### config.mk
export PLATFORM = ihp-sg13g2
export DESIGN_NAME = change_dispenser_flat
export DESIGN_NICKNAME = d
export VERILOG_FILES = /design/src/rtl/change_dispenser_if.sv /design/src/rtl/change_dispenser.sv /design/src/flat_wrapper.sv
export SDC_FILE = /design/constraint.sdc
export NUM_CORES = 1
export LEC_CHECK = 0
export BUFFER_PORTS_ARGS = -buffer_cell sg13g2_buf_1
export CAP_MARGIN = 20
export CORE_MARGIN = 24
export CORE_UTILIZATION = 55
export DETAILED_ROUTE_END_ITERATION = 10
export PLACE_DENSITY = 0.89
export SYNTH_ARGS = -nofsm -noshare
export SYNTH_HDL_FRONTEND = slang
export SYNTH_SLANG_ARGS = --single-unit
### constraint.sdc
create_clock -name clk -period 2.29 [get_ports clk]
set_input_delay 0.1145 -clock clk [delete_from_list [all_inputs] [get_ports clk]]
set_output_delay 0.1145 -clock clk [all_outputs]
set_load 0.1 [all_outputs]
### src/rtl/change_dispenser_if.sv
// rtl/change_dispenser_if.sv - request/status bundle between the vending controller and the change dispenser
//
// Ports (slave = dispenser side):
//   start      in   one-cycle pay request
//   amount     in   change to pay, 10-cent units
//   hold       in   tray-full pause, freezes the inter-coin gap
//   busy       out  payout in progress
//   coin_out   out  one-hot hopper release [3]=100 [2]=50 [1]=20 [0]=10
//   remaining  out  amount still to pay
//   coins_paid out  coins released since last accepted start (saturating)
//   done       out  one-cycle completion pulse
//   short      out  residue below 10 could not be paid
interface change_dispenser_if;
  logic       start;
  logic [9:0] amount;
  logic       hold;
  logic       busy;
  logic [3:0] coin_out;
  logic [9:0] remaining;
  logic [3:0] coins_paid;
  logic       done;
  logic       short;

  modport master (
    output start, amount, hold,
    input  busy, coin_out, remaining, coins_paid, done, short
  );

  modport slave (
    input  start, amount, hold,
    output busy, coin_out, remaining, coins_paid, done, short
  );
endinterface

### src/rtl/change_dispenser.sv
// rtl/change_dispenser.sv - greedy coin payout as timed hopper-release pulses
//
// Ports:
//   clk    in  system clock
//   rst_n  in  synchronous active-low reset
//   bus    change_dispenser_if.slave: start/amount/hold in,
//          busy/coin_out/remaining/coins_paid/done/short out
module change_dispenser #(
  parameter int PULSE_CYCLES = 10_000_000,
  parameter int GAP_CYCLES   = 10_000_000,
  parameter int CNT_W        = 24
) (
  input  logic              clk,
  input  logic              rst_n,
  change_dispenser_if.slave bus
);

  typedef enum logic [2:0] {
    S_IDLE,
    S_SELECT,
    S_PULSE,
    S_GAP,
    S_DONE
  } state_t;

  state_t           state_q, state_d;
  logic [CNT_W-1:0] timer_q;
  logic [9:0]       remaining_q;
  logic [9:0]       denom_q;
  logic [3:0]       coins_paid_q;
  logic [3:0]       coin_q, coin_d;
  logic             busy_q, busy_d;
  logic             done_q, done_d;
  logic             short_q;

  logic [3:0]       sel_onehot;
  logic [9:0]       sel_value;

  // Largest denomination not exceeding what is still owed.
  always_comb begin
    sel_onehot = 4'b0000;
    sel_value  = 10'd0;
    if (remaining_q >= 10'd100) begin
      sel_onehot = 4'b1000;
      sel_value  = 10'd100;
    end else if (remaining_q >= 10'd50) begin
      sel_onehot = 4'b0100;
      sel_value  = 10'd50;
    end else if (remaining_q >= 10'd20) begin
      sel_onehot = 4'b0010;
      sel_value  = 10'd20;
    end else if (remaining_q >= 10'd10) begin
      sel_onehot = 4'b0001;
      sel_value  = 10'd10;
    end
  end

  // Next state
  always_comb begin
    state_d = state_q;
    unique case (state_q)
      S_IDLE:   if (bus.start) state_d = S_SELECT;
      S_SELECT: state_d = (sel_onehot != 4'b0000) ? S_PULSE : S_DONE;
      S_PULSE:  if (timer_q == '0) state_d = S_GAP;
      S_GAP:    if (!bus.hold && timer_q == '0) state_d = S_SELECT;
      S_DONE:   state_d = S_IDLE;
      default:  state_d = S_IDLE;
    endcase
  end

  // Next values of the registered outputs; registering coin_out keeps the
  // solenoid drive glitch-free.
  always_comb begin
    coin_d = 4'b0000;
    busy_d = (state_d != S_IDLE);
    done_d = (state_d == S_DONE);
    unique case (state_q)
      S_SELECT: coin_d = sel_onehot;
      S_PULSE:  coin_d = (timer_q == '0) ? 4'b0000 : coin_q;
      default:  coin_d = 4'b0000;
    endcase
  end

  // State register and datapath
  always_ff @(posedge clk) begin
    if (!rst_n) begin
      state_q      <= S_IDLE;
      timer_q      <= '0;
      remaining_q  <= '0;
      denom_q      <= '0;
      coins_paid_q <= '0;
      coin_q       <= '0;
      busy_q       <= 1'b0;
      done_q       <= 1'b0;
      short_q      <= 1'b0;
    end else begin
      state_q <= state_d;
      coin_q  <= coin_d;
      busy_q  <= busy_d;
      done_q  <= done_d;
      unique case (state_q)
        S_IDLE: begin
          if (bus.start) begin
            remaining_q  <= bus.amount;
            coins_paid_q <= '0;
            short_q      <= 1'b0;
          end
        end
        S_SELECT: begin
          if (sel_onehot != 4'b0000) begin
            timer_q <= CNT_W'(PULSE_CYCLES - 1);
            denom_q <= sel_value;
          end else begin
            // Entering DONE: flag a residue that no coin can cover.
            short_q <= (remaining_q != 10'd0);
          end
        end
        S_PULSE: begin
          if (timer_q == '0) begin
            remaining_q <= remaining_q - denom_q;
            if (coins_paid_q != 4'hF) coins_paid_q <= coins_paid_q + 4'd1;
            timer_q <= CNT_W'(GAP_CYCLES - 1);
          end else begin
            timer_q <= timer_q - 1'b1;
          end
        end
        S_GAP: begin
          if (!bus.hold && timer_q != '0) timer_q <= timer_q - 1'b1;
        end
        default: ;
      endcase
    end
  end

  assign bus.busy       = busy_q;
  assign bus.coin_out   = coin_q;
  assign bus.remaining  = remaining_q;
  assign bus.coins_paid = coins_paid_q;
  assign bus.done       = done_q;
  assign bus.short      = short_q;

endmodule

### src/flat_wrapper.sv
// flat-port wrapper written by rule: the top's interface ports become plain ports
module change_dispenser_flat 
#(
  parameter int PULSE_CYCLES = 10_000_000,
  parameter int GAP_CYCLES   = 10_000_000,
  parameter int CNT_W        = 24
)
  (clk, rst_n, bus_start, bus_amount, bus_hold, bus_busy, bus_coin_out, bus_remaining, bus_coins_paid, bus_done, bus_short);
  change_dispenser_if bus_i ();
  input  logic clk;
  input  logic rst_n;
  input wire logic [$bits(bus_i.start)-1:0] bus_start;
  input wire logic [$bits(bus_i.amount)-1:0] bus_amount;
  input wire logic [$bits(bus_i.hold)-1:0] bus_hold;
  output wire logic [$bits(bus_i.busy)-1:0] bus_busy;
  output wire logic [$bits(bus_i.coin_out)-1:0] bus_coin_out;
  output wire logic [$bits(bus_i.remaining)-1:0] bus_remaining;
  output wire logic [$bits(bus_i.coins_paid)-1:0] bus_coins_paid;
  output wire logic [$bits(bus_i.done)-1:0] bus_done;
  output wire logic [$bits(bus_i.short)-1:0] bus_short;
  assign bus_i.start = bus_start;
  assign bus_i.amount = bus_amount;
  assign bus_i.hold = bus_hold;
  assign bus_busy = bus_i.busy;
  assign bus_coin_out = bus_i.coin_out;
  assign bus_remaining = bus_i.remaining;
  assign bus_coins_paid = bus_i.coins_paid;
  assign bus_done = bus_i.done;
  assign bus_short = bus_i.short;
  change_dispenser #(.PULSE_CYCLES(PULSE_CYCLES), .GAP_CYCLES(GAP_CYCLES), .CNT_W(CNT_W)) u_core (.clk(clk), .rst_n(rst_n), .bus(bus_i));
endmodule
* Word-level counts from Yosys, hierarchy flattened
Index checks and enable logic that the tools add are counted.
Widths: inputs -> output; s select.
** Word-level totals
- Flip-flop bits (word level) :: 58
- Latch bits :: 0
- Memory bits (writable) :: 0
- Memory bits (read-only) :: 0
- Bits of input ports :: 14
- Word-level logic and storage cells :: 73
- Memories :: 0
** Operators by class
- Add/subtract/negate cells :: 3
- $mul :: 0
- Divide/modulo/power cells :: 0
- $lt $le $gt $ge :: 4
- Eq/ne operators :: 11
- Shift-type cells :: 0
- Mux-type cells :: 29
- Bitwise operators :: 0
- Reductions and logical operators :: 17
** Operator list (count)
- $mux 24 :: 3
- $pmux 24 s3 :: 1
- $mux 10 :: 5
- $mux 4 :: 8
- $logic_not 24->1 :: 1
- $reduce_bool 24->1 :: 1
- $sub 24x1->24 const B :: 1
- $pmux 10 s2 :: 1
- $pmux 4 s2 :: 2
- $mux 3 :: 4
- $pmux 3 s4 :: 1
- $ge 10x4->1 const B :: 1
- $ge 10x5->1 const B :: 1
- $ge 10x6->1 const B :: 1
- $ge 10x7->1 const B :: 1
- $reduce_bool 10->1 :: 1
- $sub 10x10->10 :: 1
- $reduce_and 3->1 :: 3
- $ne 2x1->1 const B :: 4
- $eq 3x2->1 const B :: 2
- $reduce_bool 3->1 :: 2
- $add 4x1->4 const B :: 1
- $ne 2x2->1 const B :: 2
- $ne 4x4->1 const B :: 1
- other kinds (11) :: 15

* Logic depth before layout (Yosys ltp)
Gate-level depths: netlist (run 1).
- Word-level depth :: 9
- Depth in mapped cells :: 9
- Gate-level depth less buffers :: 7

* Worst setup path after synthesis (run 1)
No wires, ideal clock.
- Kind :: register -> register
- From :: reg u_core.remaining_q[6], in the netlist u_core.bus.remaining[6]
- To :: reg u_core.timer_q[21]
- Data arrival time :: 1.520 ns
- Data required time :: 2.168 ns
- Path slack :: 0.648 ns
- Stages on the path, launching flop included :: 10
- Period minus slack after synthesis :: 1.642 ns
- Cells stage by stage :: dfrbpq_1 > buf_4 > nor4_1 > nand3_1 > and2_1 > buf_2 > a21oi_1 > or2_1 > a21oi_1 > nor2_1
** Between the ends
- Word-level cells in the longest chain between the ends :: 8
- Elaborated cells between the ends (all ways) :: 11
** RTL lines
- start: declaration :: line change_dispenser.sv:28 : logic [9:0] remaining_q;
- start signal: assignment :: line change_dispenser.sv:104 : remaining_q <= bus.amount;
- start signal: assignment :: line change_dispenser.sv:120 : remaining_q <= remaining_q - denom_q;
- $ge 10x4->1 :: line change_dispenser.sv:52 : end else if (remaining_q >= 10'd10) begin
- $mux 1 :: line change_dispenser.sv:52
- $mux 4 :: line change_dispenser.sv:49 : end else if (remaining_q >= 10'd20) begin
- $mux 4 :: line change_dispenser.sv:46 : end else if (remaining_q >= 10'd50) begin
- $mux 4 * :: line change_dispenser.sv:43 : if (remaining_q >= 10'd100) begin
- $reduce_bool 4->1 * :: line change_dispenser.sv:110 : if (sel_onehot != 4'b0000) begin
- $ne 2x1->1 (no source line) *
- $reduce_and 3->1 (no source line) *
- end signal: assignment :: line change_dispenser.sv:111 : timer_q <= CNT_W'(PULSE_CYCLES - 1);
- end signal: assignment :: line change_dispenser.sv:122 : timer_q <= CNT_W'(GAP_CYCLES - 1);
- end signal: assignment :: line change_dispenser.sv:124 : timer_q <= timer_q - 1'b1;
- end: declaration :: line change_dispenser.sv:27 : logic [CNT_W-1:0] timer_q;
Every way passes the cells marked *; elsewhere a longest branch is shown, timed or not.
A chain may end at the register's enable or synchronous reset.

* Worst setup path after layout (run 1)
- From :: reg u_core.timer_q[5]
- To :: reg u_core.timer_q[23]
** Between the ends
- Word-level cells in the longest chain between the ends :: 4
- Elaborated cells between the ends (all ways) :: 9
** RTL lines
- parallel branches: the longest is 4 deep, another holds $sub 24x1->24
Several ways; the timed one is not identified. The select of a mux whose other input is x is not followed.

==> key figures, run 1 <==
Placed design
  • Post-Place Cell Area: 6500 µm²
  • Gpl congestion: 0.494
  • Buffers added on ports: 34
  • Detailed Place HPWL: 8.92 mm

Worst setup path
  • Worst Setup Path Type: flop to flop
  • Top delay family on crit path: simple AND/OR/NAND/NOR gates
  • Worst path max stage delay: 0.32 ns
  • Worst path bufs/invs: 2
  • Req. time, crit path: 2.40 ns
  • Cell mode on critical path: buf_1
  • Max Fanout on Critical Path: 6
  • CP Data Arrival Time: 1.95 ns
  • Slowest library cell on the worst path: nand4_1
  • Setup crit end kind: flop
  • Startpoint Class: flop
  • Cell Chain, Critical Path: nor4_2, nand4_1, buf_1, buf_1, nor2_1, nand3b_1, o21ai_1, a21oi_1, nor3_1

Timing
  • Worst Tran Pin Value: between 0.5 and 0.6 ns
  • Max Fclk: 542 MHz
  • Setup violations, final: 0
  • Fin Clk Skew: ~0.0028 ns
  • Count of final max-slew check failures: 0
  • Final hold violations: 0
  • Setup tns final: 0 ns
  • RSZ-0062 raised after global routing: no
  • Fin crit period: 1.85 ns
  • Rel. slew slack: 0.782
  • Final worst-path cycle share: 0.806
  • Max-fanout violation count: 0

Die
  • Core area: 10100 µm²
  • Die width: 151 µm
  • Tap Count: 0
  • Cell Rows: 26
  • IO Pins: 35
  • Total die area: around 23000 µm²
  • Initial Utilization: 0.579
  • Die Y: around 150 µm

Run
  • Max-Cap Viols: 0

Clock network
  • CTS Buf Count: 9
  • Post-CTS sizing: 0
  • Worst-skew pair later-pin latency: between 0.2 and 0.25 ns
  • Num Clock Sinks: 53
  • CTS tree: built
  • Root Driver: buf_4
  • Post-cts hold buffer count: 0
  • Clock-pin slew on the worst setup and hold paths: 0.05 ns
  • CTS Buffer Depth: 2
  • Post-CTS Setup Bufs: 0
  • H-tree depth: 3

Layout
  • Nets: 524
  • Layout cell share with drive strength beyond 1: 0.0294
  • Final antenna diode count: 0
  • Post-route cell area: 6650 µm²
  • Fill count: around 520
  • Area delta synth->final: 13.2%

Power
  • Total Power: 2.76 mW
  • Sw frac: 0.327
  • Maximum vdd ir drop: 0.00496 V
  • Net Sw Power: between 0.9 and 1 mW
  • Clock power frac: 0.127
  • Internal: 1.85 mW
  • P per Cell Area: 415 nW/µm²
  • Leak: 244 nW
  • Gate power share: 0.326
  • Part of the power in registers: 0.547

Yosys
  • Simple-Gate Fraction of Synth Area: 0.286
  • Syn Inst Count: approximately 410
  • Most used flip-flop cell after synthesis: dfrbpq_1
  • Synth cell count leaders: 53 x dfrbpq_1, 48 x a21oi_1, 47 x nor2_1, 39 x o21ai_1, 32 x nand2_1
  • Post-synth top area share: 0.442
  • Count leader, synth: dfrbpq_1
  • Synth Cell Area: 5870 µm²
  • Main combinational cell family by area after synthesis: simple AND/OR/NAND/NOR gates
  • Post-synthesis sequential area ratio: 0.442
  • Post-synthesis mux area share: 0.00618
  • Post-synthesis xor/xnor area fraction: 0.0124
  • Synth area leader: dfrbpq_1
  • Synthesis Warnings: 1
  • Complex-gate fraction of the synthesized area: 0.198
  • Post-Syn Area per Cell: between 10 and 15 µm²
  • Yosys reg bits: 53
  • Synth top area cells: dfrbpq_1 44%, a21oi_1 7.4%, o21ai_1 6.0%
  • Cell variety after synth: 32

Global route
  • Vias in the first global route: about 3200
  • Pin count of the biggest net entering global routing: 9
  • Total track usage: 0.0694
  • First-pass GRT wire length: 19.2 mm
  • GRT overflow: 0
  • Initial antenna violation count: 0

Routing
  • Vias post-DR: roughly 3200
  • Vias/cell: 6.27
  • Iteration-0 DRC Markers: 272
  • 1st-pass router iterations: 4
  • DRC viols: 0
  • Post-route ant nets: 0
  • DR WL/cell: roughly 22 µm
  • WL final: around 11 mm

Outcome
  • Status: finished, final reports clean

Min path
  • Hold WC Path Type: input port to flop
## cells in the final DEF (no fill, tap or decap), types with 5 or more instances in the layout
cell type / netlist / routed
nor3_1: 26 / 26
buf_4: 2 / 9
dfrbpq_1: 53 / 53
a221oi_1: 8 / 8
nand3b_1: 5 / 5
nand4_1: 6 / 6
nor2b_1: 7 / 7
a22oi_1: 12 / 12
nor4_1: 11 / 11
tiehi: 1 / 53
nand2b_1: 13 / 13
and2_1: 5 / 5
a21o_1: 9 / 9
or2_1: 9 / 9
a21oi_1: 48 / 48
buf_1: 15 / 61
nand2_1: 32 / 32
inv_1: 22 / 25
o21ai_1: 39 / 39
nand3_1: 11 / 11
nor2_1: 47 / 47
## power groups by stage
stage	clock (mW)	sequential [mW]	combinational (mW)
2_1_floorplan	0	1.62	0.592
3_3_place_gp	0	1.52	0.848
3_5_place_dp	0	1.52	0.875
4_1_cts	0.359	1.51	0.879
5_1_grt	0.396	1.52	0.987
6_report	0.350	1.51	0.897
## worst paths after layout
path,endpoint,slack (ns),from,cells after the start
setup / recovery,u_core.timer_q[23],0.44,u_core.timer_q[5],9
hold / removal,u_core.bus.remaining[5],0.07,bus_amount[5],3
setup reg to reg,u_core.timer_q[23],0.44,u_core.timer_q[5],9
hold reg to reg,u_core.bus.short,0.32,u_core.bus.short,2
## state kept, by name, summed over array words and instances, names as in the netlist
name / flops
u_core.bus.remaining: 10
u_core.denom_q: 6
u_core.bus.short: 1
u_core.bus.coin_out: 4
u_core.bus.coins_paid: 4
u_core.timer_q: 24
u_core.bus.busy: 1
u_core.state_q: 3
## cell type report
type	instances	area, µm²	area share
Multi-Input combinational cell	310	2960	0.445
Clock inverter	3	16.3	0.00246
Inverter	22	120	0.0180
Tie cell	53	385	0.0579
Sequential cell	53	2600	0.391
Clock buffer	9	131	0.0197
Timing Repair Buffer	61	443	0.0666
## per-stage QoR
step	worst slack, ns	cells	hold WS, ns	utilization
5_1_grt	0.284	511	0.0702	0.655
3_3_place_gp	0.501	499	0.294	0.641
6_report	0.445	511	0.0739	0.655
3_5_place_dp	0.497	499	0.299	0.641
2_1_floorplan	0.648	461	0.228	-
4_1_cts	0.492	511	0.0659	0.655
## worst register-to-register path, delay by kind of cell (launching register included)
kind                   cells  stage delay (ns)
and+or+nand+nor            5             0.96
buffers and inverters      2             0.30
DFF                        1             0.23
AOI/OAI and AO/OA          2             0.21
## logic make-up after synthesis
kind of cell	Yosys count
flops	53
simple gates	186
mux	2
compound gates	117
xor+xnor	5
buf+inv	45
other cells	1
## routing by layer
metal   vias to the layer above  wire, µm  global-route usage
Metal1                     1642         -                   -
Metal2                     1473      5920               0.179
Metal3                       89      5000               0.105
Metal4                        0       475             0.00193
Metal5                        -         0                   0
(Power assumes the default switching activity.)
==> run 2, diff against run 1 <==
Clock period 2.29 ns to 1.8 ns, I/O delays scaled along.
==> run 2 against run 1 <==
Net effect: clock skew increased by 0.0013 ns; cell count up 1.8%; register-to-register slack lost 0.32 ns; largest cell class unchanged.
==> key figures, run 2 (same netlist as run 1, synthesis figures left out) <==
Layout
  • Nets: 533 (was 524)
  • Most frequent cells in the layout: 69 x buf_1, 53 x dfrbpq_1, 53 x tiehi (was 61 x buf_1, 53 x dfrbpq_1, 53 x tiehi)
  • Largest Register: u_core.timer_q (unchanged)
  • Area delta synth->final: 14.5% (was 13.2%)
  • Max FFs per register: 24 (unchanged)
  • Post-route cell area: 6720 µm² (was 6650 µm²)
  • Most common cell after layout, fill and taps aside: buf_1 (unchanged)
  • Final antenna diode count: 0 (unchanged)
  • Layout cell share with drive strength beyond 1: 0.0327 (was 0.0294)

Placed design
  • Buffers added on ports: 34 (unchanged)
  • Gpl congestion: 0.489 (was 0.494)
  • Detailed Place HPWL: 9.39 mm (was 8.92 mm)
  • Post-Place Cell Area: 6540 µm² (was 6500 µm²)

Power
  • Net Sw Power: 1.16 mW (was 0.900 mW)
  • Sw frac: 0.327 (about the same)
  • P per Cell Area: 529 nW/µm² (was 415 nW/µm²)
  • Part of the power in registers: 0.540 (was 0.547)
  • Leak: 238 nW (was 244 nW)
  • Internal: 2.39 mW (was 1.85 mW)
  • Gate power share: 0.336 (was 0.326)
  • Clock power frac: 0.123 (was 0.127)
  • Maximum vdd ir drop: 0.00795 V (was 0.00496 V)

Min path
  • Hold WC Path Type: input port to flop (unchanged)

Worst setup path
  • CP Data Arrival Time: 1.77 ns (was 1.95 ns)
  • Reg2Reg Setup Slack: 0.13 ns (was 0.44 ns)
  • Worst Setup Path Type: flop to flop (unchanged)
  • Worst path depth: 8 (was 9)
  • Top delay family on crit path: compound AO/OA/AOI/OAI gates (was simple AND/OR/NAND/NOR gates)
  • Worst path bufs/invs: 1 (was 2)
  • Origin of the critical flop-to-flop path: u_core.timer_q[17] (was u_core.timer_q[5])
  • Critical R2R Capture: u_core.timer_q[13] (was u_core.timer_q[23])
  • Crit path launch: u_core.timer_q[17] (was u_core.timer_q[5])
  • Req. time, crit path: 1.90 ns (was 2.40 ns)
  • Setup crit end: u_core.timer_q[13] (was u_core.timer_q[23])
  • Startpoint Class: flop (unchanged)
  • Slowest library cell on the worst path: nor4_2 (was nand4_1)
  • Max Fanout on Critical Path: 8 (was 6)
  • Worst path max stage delay: 0.25 ns (was 0.32 ns)
  • Setup crit end kind: flop (unchanged)
  • R2R depth: 8 (was 9)
  • Cell Chain, Critical Path: nor4_2, nand4_1, o21ai_1, a21o_2, buf_1, a22oi_1, nand2b_1, a21oi_1 (was nor4_2, nand4_1, buf_1, buf_1, nor2_1, nand3b_1, o21ai_1, a21oi_1, nor3_1)

Routing
  • Metal3 routed wirelength: 5.06 mm (was 5.00 mm)
  • Vias/cell: 6.29 (was 6.27)
  • WL final: 11.8 mm (was 11.4 mm)
  • Metal4 WL: 775 µm (was 475 µm)
  • Vias post-DR: 3271 (was 3204)
  • 1st-pass router iterations: 4 (unchanged)
  • DRC viols: 0 (unchanged)
  • Post-route ant nets: 0 (unchanged)
  • Iteration-0 DRC Markers: 350 (was 272)
  • Metal2 Wirelength: 5.92 mm (about the same)
  • DR WL/cell: 22.6 µm (was 22.3 µm)

Timing
  • Setup violations, final: 0 (unchanged)
  • Setup tns final: 0 ns (unchanged)
  • Fin crit period: 1.67 ns (was 1.85 ns)
  • Final hold violations: 0 (unchanged)
  • Max Fclk: 599 MHz (was 542 MHz)
  • Final worst-path cycle share: 0.928 (was 0.806)
  • Fin Clk Skew: 0.00412 ns (was 0.00281 ns)
  • Max-fanout violation count: 0 (unchanged)
  • Final Hold Slack: 0.0549 ns (was 0.0739 ns)
  • RSZ-0062 raised after global routing: no (unchanged)
  • Count of final max-slew check failures: 0 (unchanged)
  • Worst Tran Pin Value: 0.428 ns (was 0.547 ns)
  • Rel. slew slack: 0.829 (was 0.782)

Clock network
  • Worst-skew pair later-pin latency: 0.23 ns (was 0.24 ns)
  • Root Driver: buf_4 (unchanged)
  • CTS Buf Count: 9 (unchanged)
  • CTS tree: built (unchanged)
  • Clock-pin slew on the worst setup and hold paths: 0.05 ns (about the same)
  • Num Clock Sinks: 53 (unchanged)
  • CTS Buffer Depth: 2 (unchanged)
  • H-tree depth: 3 (unchanged)
  • Post-cts hold buffer count: 0 (unchanged)

Global route
  • Initial antenna violation count: 0 (unchanged)
  • Metal2 Resource Use GR: 0.184 (was 0.179)
  • Vias in the first global route: 3188 (was 3227)
  • GR Metal4 Demand/Resource: 0 (was 0.00193)
  • Pin count of the biggest net entering global routing: 9 (unchanged)
  • Metal3 Use GR: 0.107 (was 0.105)
  • First-pass GRT wire length: 19.4 mm (was 19.2 mm)
  • Most crowded layer after global routing: Metal2 (unchanged)
  • Total track usage: 0.0704 (was 0.0694)
  • GRT overflow: 0 (unchanged)

Die
  • IO Pins: 35 (unchanged)
  • Initial Utilization: 0.579 (unchanged)
  • Core area: 10100 µm² (unchanged)
  • Die Y: 151 µm (unchanged)
  • Die width: 151 µm (unchanged)
  • Tap Count: 0 (unchanged)
  • Total die area: 22900 µm² (unchanged)
  • Cell Rows: 26 (unchanged)

Run
  • Max-Cap Viols: 0 (unchanged)

Outcome
  • Status: finished, final reports clean (unchanged)
run 2: cell types whose count changed in the layout (fill, tap and decap cells not counted), sizes merged:
cell  change
buf       +9
run 2: power by group through the flow:
stage	logic, mW	clock network, mW	registers [mW]
finish	1.20	0.438	1.92
global route	1.32	0.502	1.94
CTS	1.15	0.452	1.92
detailed placement	1.15	0	1.94
global placement	1.10	0	1.93
floorplan	0.754	0	2.06
run 2: repair_timing:
action / CTS / global route
resized for setup: 0 / 1
setup buffers: 0 / 3
setup endpoints to repair: 0 / 24
run 2: worst register-to-register path, stage delays in order, from the launching register on:
cell and delay, ns:
dfrbpq_1 0.23, nor4_2 0.25, nand4_1 0.19, o21ai_1 0.17
a21o_2 0.20, buf_1 0.19, a22oi_1 0.11, nand2b_1 0.10
a21oi_1 0.09
run 2: worst min-delay path by stage:
stage / slack [ns] / startpoint / cells past startpoint / endpoint
floorplan: 0.20 / bus_amount[0] / 2 / u_core.bus.remaining[0]
global placement: 0.29 / bus_amount[5] / 3 / u_core.bus.remaining[5]
detailed placement: 0.29 / bus_amount[5] / 3 / u_core.bus.remaining[5]
CTS: 0.04 / bus_amount[5] / 3 / u_core.bus.remaining[5]
global route: 0.03 / bus_amount[5] / 3 / u_core.bus.remaining[5]
finish: 0.05 / bus_amount[5] / 3 / u_core.bus.remaining[5]
run 2: layer usage:
layer | share of wire | vias up
Metal5 | 0 | -
Metal4 | 0.066 | 0
Metal2 | 0.50 | 1478
Metal1 | - | 1655
Metal3 | 0.43 | 138
run 2: through the flow:
stage          worst slack [ns]   util  cells  total power [mW]
2_1_floorplan             0.158      -    461              2.81
3_3_place_gp              0.237  0.645    505              3.03
3_5_place_dp             0.0363  0.645    505              3.09
4_1_cts                  0.0211  0.660    517              3.52
5_1_grt                 0.00796  0.663    520              3.76
6_report                  0.129  0.663    520              3.56
run 2: area by class of cell:
class / count / area [µm²]
Inverter: 22 / 120
Tie cell: 53 / 385
Fill cell: 526 / 3420
Multi-Input combinational cell: 310 / 2960
Clock inverter: 3 / 16.3
Clock buffer: 9 / 131
Sequential cell: 53 / 2600
Timing Repair Buffer: 70 / 510
==> run 3, diff against run 2 <==
==> constraint.sdc (replaced) <==
create_clock -name clk -period 1.8 [get_ports clk]
set_input_delay 0.18 -clock clk [delete_from_list [all_inputs] [get_ports clk]]
set_output_delay 0.18 -clock clk [all_outputs]
set_load 0.1 [all_outputs]
==> run 3 against run 2 <==
Net effect: via count decreased by 1.7%; wire length shrank 0.23%; worst hold slack improved by 0.085 ns; cell count is the same; critical path depth fell by 1; sequential power is essentially flat; worst setup slack worse by 0.0034 ns; global-route usage is essentially flat; final area grew 0.30%; critical path type unchanged; largest power group unchanged.
==> key figures, run 3 (same netlist as run 1, synthesis figures left out) <==
Outcome
  • Status: finished, final reports clean (unchanged)

Power
  • Leak: 234 nW (was 238 nW)
  • P per Cell Area: 529 nW/µm² (about the same)
  • Maximum vdd ir drop: 0.00537 V (was 0.00795 V)

Routing
  • DRC viols: 0 (unchanged)
  • Metal2 Wirelength: 5.96 mm (was 5.92 mm)
  • Vias post-DR: 3217 (was 3271)
  • Post-route ant nets: 0 (unchanged)
  • Iteration-0 DRC Markers: 331 (was 350)
  • DR WL/cell: 22.6 µm (about the same)
  • Metal4 WL: 785 µm (was 775 µm)
  • Metal3 routed wirelength: 4.99 mm (was 5.06 mm)
  • 1st-pass router iterations: 4 (unchanged)
  • Vias/cell: 6.19 (was 6.29)
  • WL final: 11.7 mm (was 11.8 mm)

Clock network
  • Post-cts hold buffer count: 0 (unchanged)
  • Clock-pin slew on the worst setup and hold paths: 0.05 ns (about the same)
  • CTS Buf Count: 9 (unchanged)
  • H-tree depth: 3 (unchanged)
  • CTS Buffer Depth: 2 (unchanged)
  • CTS tree: built (unchanged)
  • Root Driver: buf_4 (unchanged)
  • Worst-skew pair later-pin latency: 0.23 ns (about the same)
  • Num Clock Sinks: 53 (unchanged)

Placed design
  • Post-Place Cell Area: 6550 µm² (was 6540 µm²)
  • Buffers added on ports: 34 (unchanged)
  • Detailed Place HPWL: 9.27 mm (was 9.39 mm)
  • Gpl congestion: 0.494 (was 0.489)

Layout
  • Post-route cell area: 6740 µm² (was 6720 µm²)
  • Area delta synth->final: 14.8% (was 14.5%)
  • Max FFs per register: 24 (unchanged)
  • Fill count: 548 (was 526)
  • Most frequent cells in the layout: 66 x buf_1, 53 x dfrbpq_1, 53 x tiehi (was 69 x buf_1, 53 x dfrbpq_1, 53 x tiehi)
  • Layout cell share with drive strength beyond 1: 0.0423 (was 0.0327)
  • Most common cell after layout, fill and taps aside: buf_1 (unchanged)
  • Largest Register: u_core.timer_q (unchanged)
  • Final Core Density: 0.665 (was 0.663)
  • Nets: 533 (unchanged)
  • Final antenna diode count: 0 (unchanged)

Timing
  • Setup tns final: 0 ns (unchanged)
  • Fin Clk Skew: 0.00443 ns (was 0.00412 ns)
  • Final worst-path cycle share: 0.930 (was 0.928)
  • Final hold violations: 0 (unchanged)
  • Setup violations, final: 0 (unchanged)
  • Worst Tran Pin Value: 0.432 ns (was 0.428 ns)
  • RSZ-0062 raised after global routing: no (unchanged)
  • Max-fanout violation count: 0 (unchanged)
  • Max Fclk: 597 MHz (was 599 MHz)
  • Rel. slew slack: 0.828 (was 0.829)
  • Fin crit period: 1.67 ns (about the same)
  • Count of final max-slew check failures: 0 (unchanged)

Die
  • Cell Rows: 26 (unchanged)
  • Initial Utilization: 0.579 (unchanged)
  • Core area: 10100 µm² (unchanged)
  • Die width: 151 µm (unchanged)
  • Tap Count: 0 (unchanged)
  • Total die area: 22900 µm² (unchanged)
  • IO Pins: 35 (unchanged)
  • Die Y: 151 µm (unchanged)

Worst setup path
  • Req. time, crit path: 1.89 ns (was 1.90 ns)
  • Max Fanout on Critical Path: 8 (unchanged)
  • Startpoint Class: flop (unchanged)
  • R2R depth: 7 (was 8)
  • Worst Setup Path Type: flop to flop (unchanged)
  • Setup crit end kind: flop (unchanged)
  • CP Data Arrival Time: 1.76 ns (was 1.77 ns)
  • Origin of the critical flop-to-flop path: u_core.timer_q[18] (was u_core.timer_q[17])
  • Reg2Reg Setup Slack: 0.13 ns (about the same)
  • Critical R2R Capture: u_core.timer_q[14] (was u_core.timer_q[13])

Min path
  • Hold Startpoint: bus_amount[5] (unchanged)
  • Hold Crit Depth: 3 (unchanged)
  • Hold WC Path Type: input port to flop (unchanged)
  • Hold path endpoint: u_core.bus.remaining[5] (unchanged)

Global route
  • Initial antenna violation count: 0 (unchanged)
  • First-pass GRT wire length: 19.2 mm (was 19.4 mm)
  • Vias in the first global route: 3148 (was 3188)
  • Total track usage: 0.0701 (was 0.0704)
  • GRT overflow: 0 (unchanged)
  • Pin count of the biggest net entering global routing: 9 (unchanged)

Run
  • Max-Cap Viols: 0 (unchanged)
## run 3: changes by cell type in the layout (fill, tap and decap cells not counted)
cell / delta
buf_1: -3
buf_2: +3
nor2_1: -1
nor2_2: +1
nor4_1: -1
nor4_2: +1
## run 3: how the worst max path moves through the flow
stage / startpoint / to / depth (start not counted)
global placement: u_core.timer_q[0] / u_core.timer_q[23] / 8
global route: u_core.timer_q[18] / u_core.timer_q[14] / 7
finish: u_core.timer_q[18] / u_core.timer_q[14] / 7
floorplan: u_core.bus.remaining[6] / u_core.timer_q[21] / 9
detailed placement: u_core.timer_q[0] / u_core.timer_q[10] / 8
CTS: u_core.timer_q[0] / u_core.timer_q[10] / 8
## run 3: layout make-up
class / instances / area, µm² / share of cell area
multi-input combinational: 310 / 2980 / 0.442
sequential: 53 / 2600 / 0.385
timing repair buffer: 70 / 515 / 0.0764
tie: 53 / 385 / 0.0571
clock buffer: 9 / 131 / 0.0194
inverter: 22 / 120 / 0.0178
clock inverter: 3 / 16.3 / 0.00242
## run 3: where the power goes
group          internal [mW]  total (mW)  switching, mW
clock network          0.190       0.443          0.253
registers               1.81        1.92          0.111
logic                  0.401        1.20          0.799
total                   2.40        3.56           1.16
## run 3: per-stage QoR
step                      power, mW  setup slack (ns)  hold slack, ns  cells
final                          3.56             0.126           0.140    520
after floorplan                2.81             0.158           0.279    461
after global placement         3.03             0.242           0.290    505
after global routing           3.76            0.0115           0.126    520
after CTS                      3.52            0.0906           0.125    517
after detailed placement       3.08             0.106           0.300    505
## run 3: metal layers
layer | vias up | share of wire | global-route usage
Metal5 | - | 0 | 0
Metal4 | 0 | 0.067 | 0.00116
Metal3 | 148 | 0.43 | 0.105
Metal2 | 1414 | 0.51 | 0.183
Metal1 | 1655 | - | -
## run 3: timing repair
action	in CTS	in global routing
setup endpoints to repair	0	22
hold endpoints to repair	0	0
setup buffers	0	3
resized for setup	0	4
## run 3: worst max-delay path, stage by stage (launching register included)
cell,delay (ns)
dfrbpq_1,0.20
nor4_2,0.22
nand4_1,0.24
o21ai_1,0.21
a21o_2,0.20
nand2_2,0.13
buf_1,0.16
a221oi_1,0.17
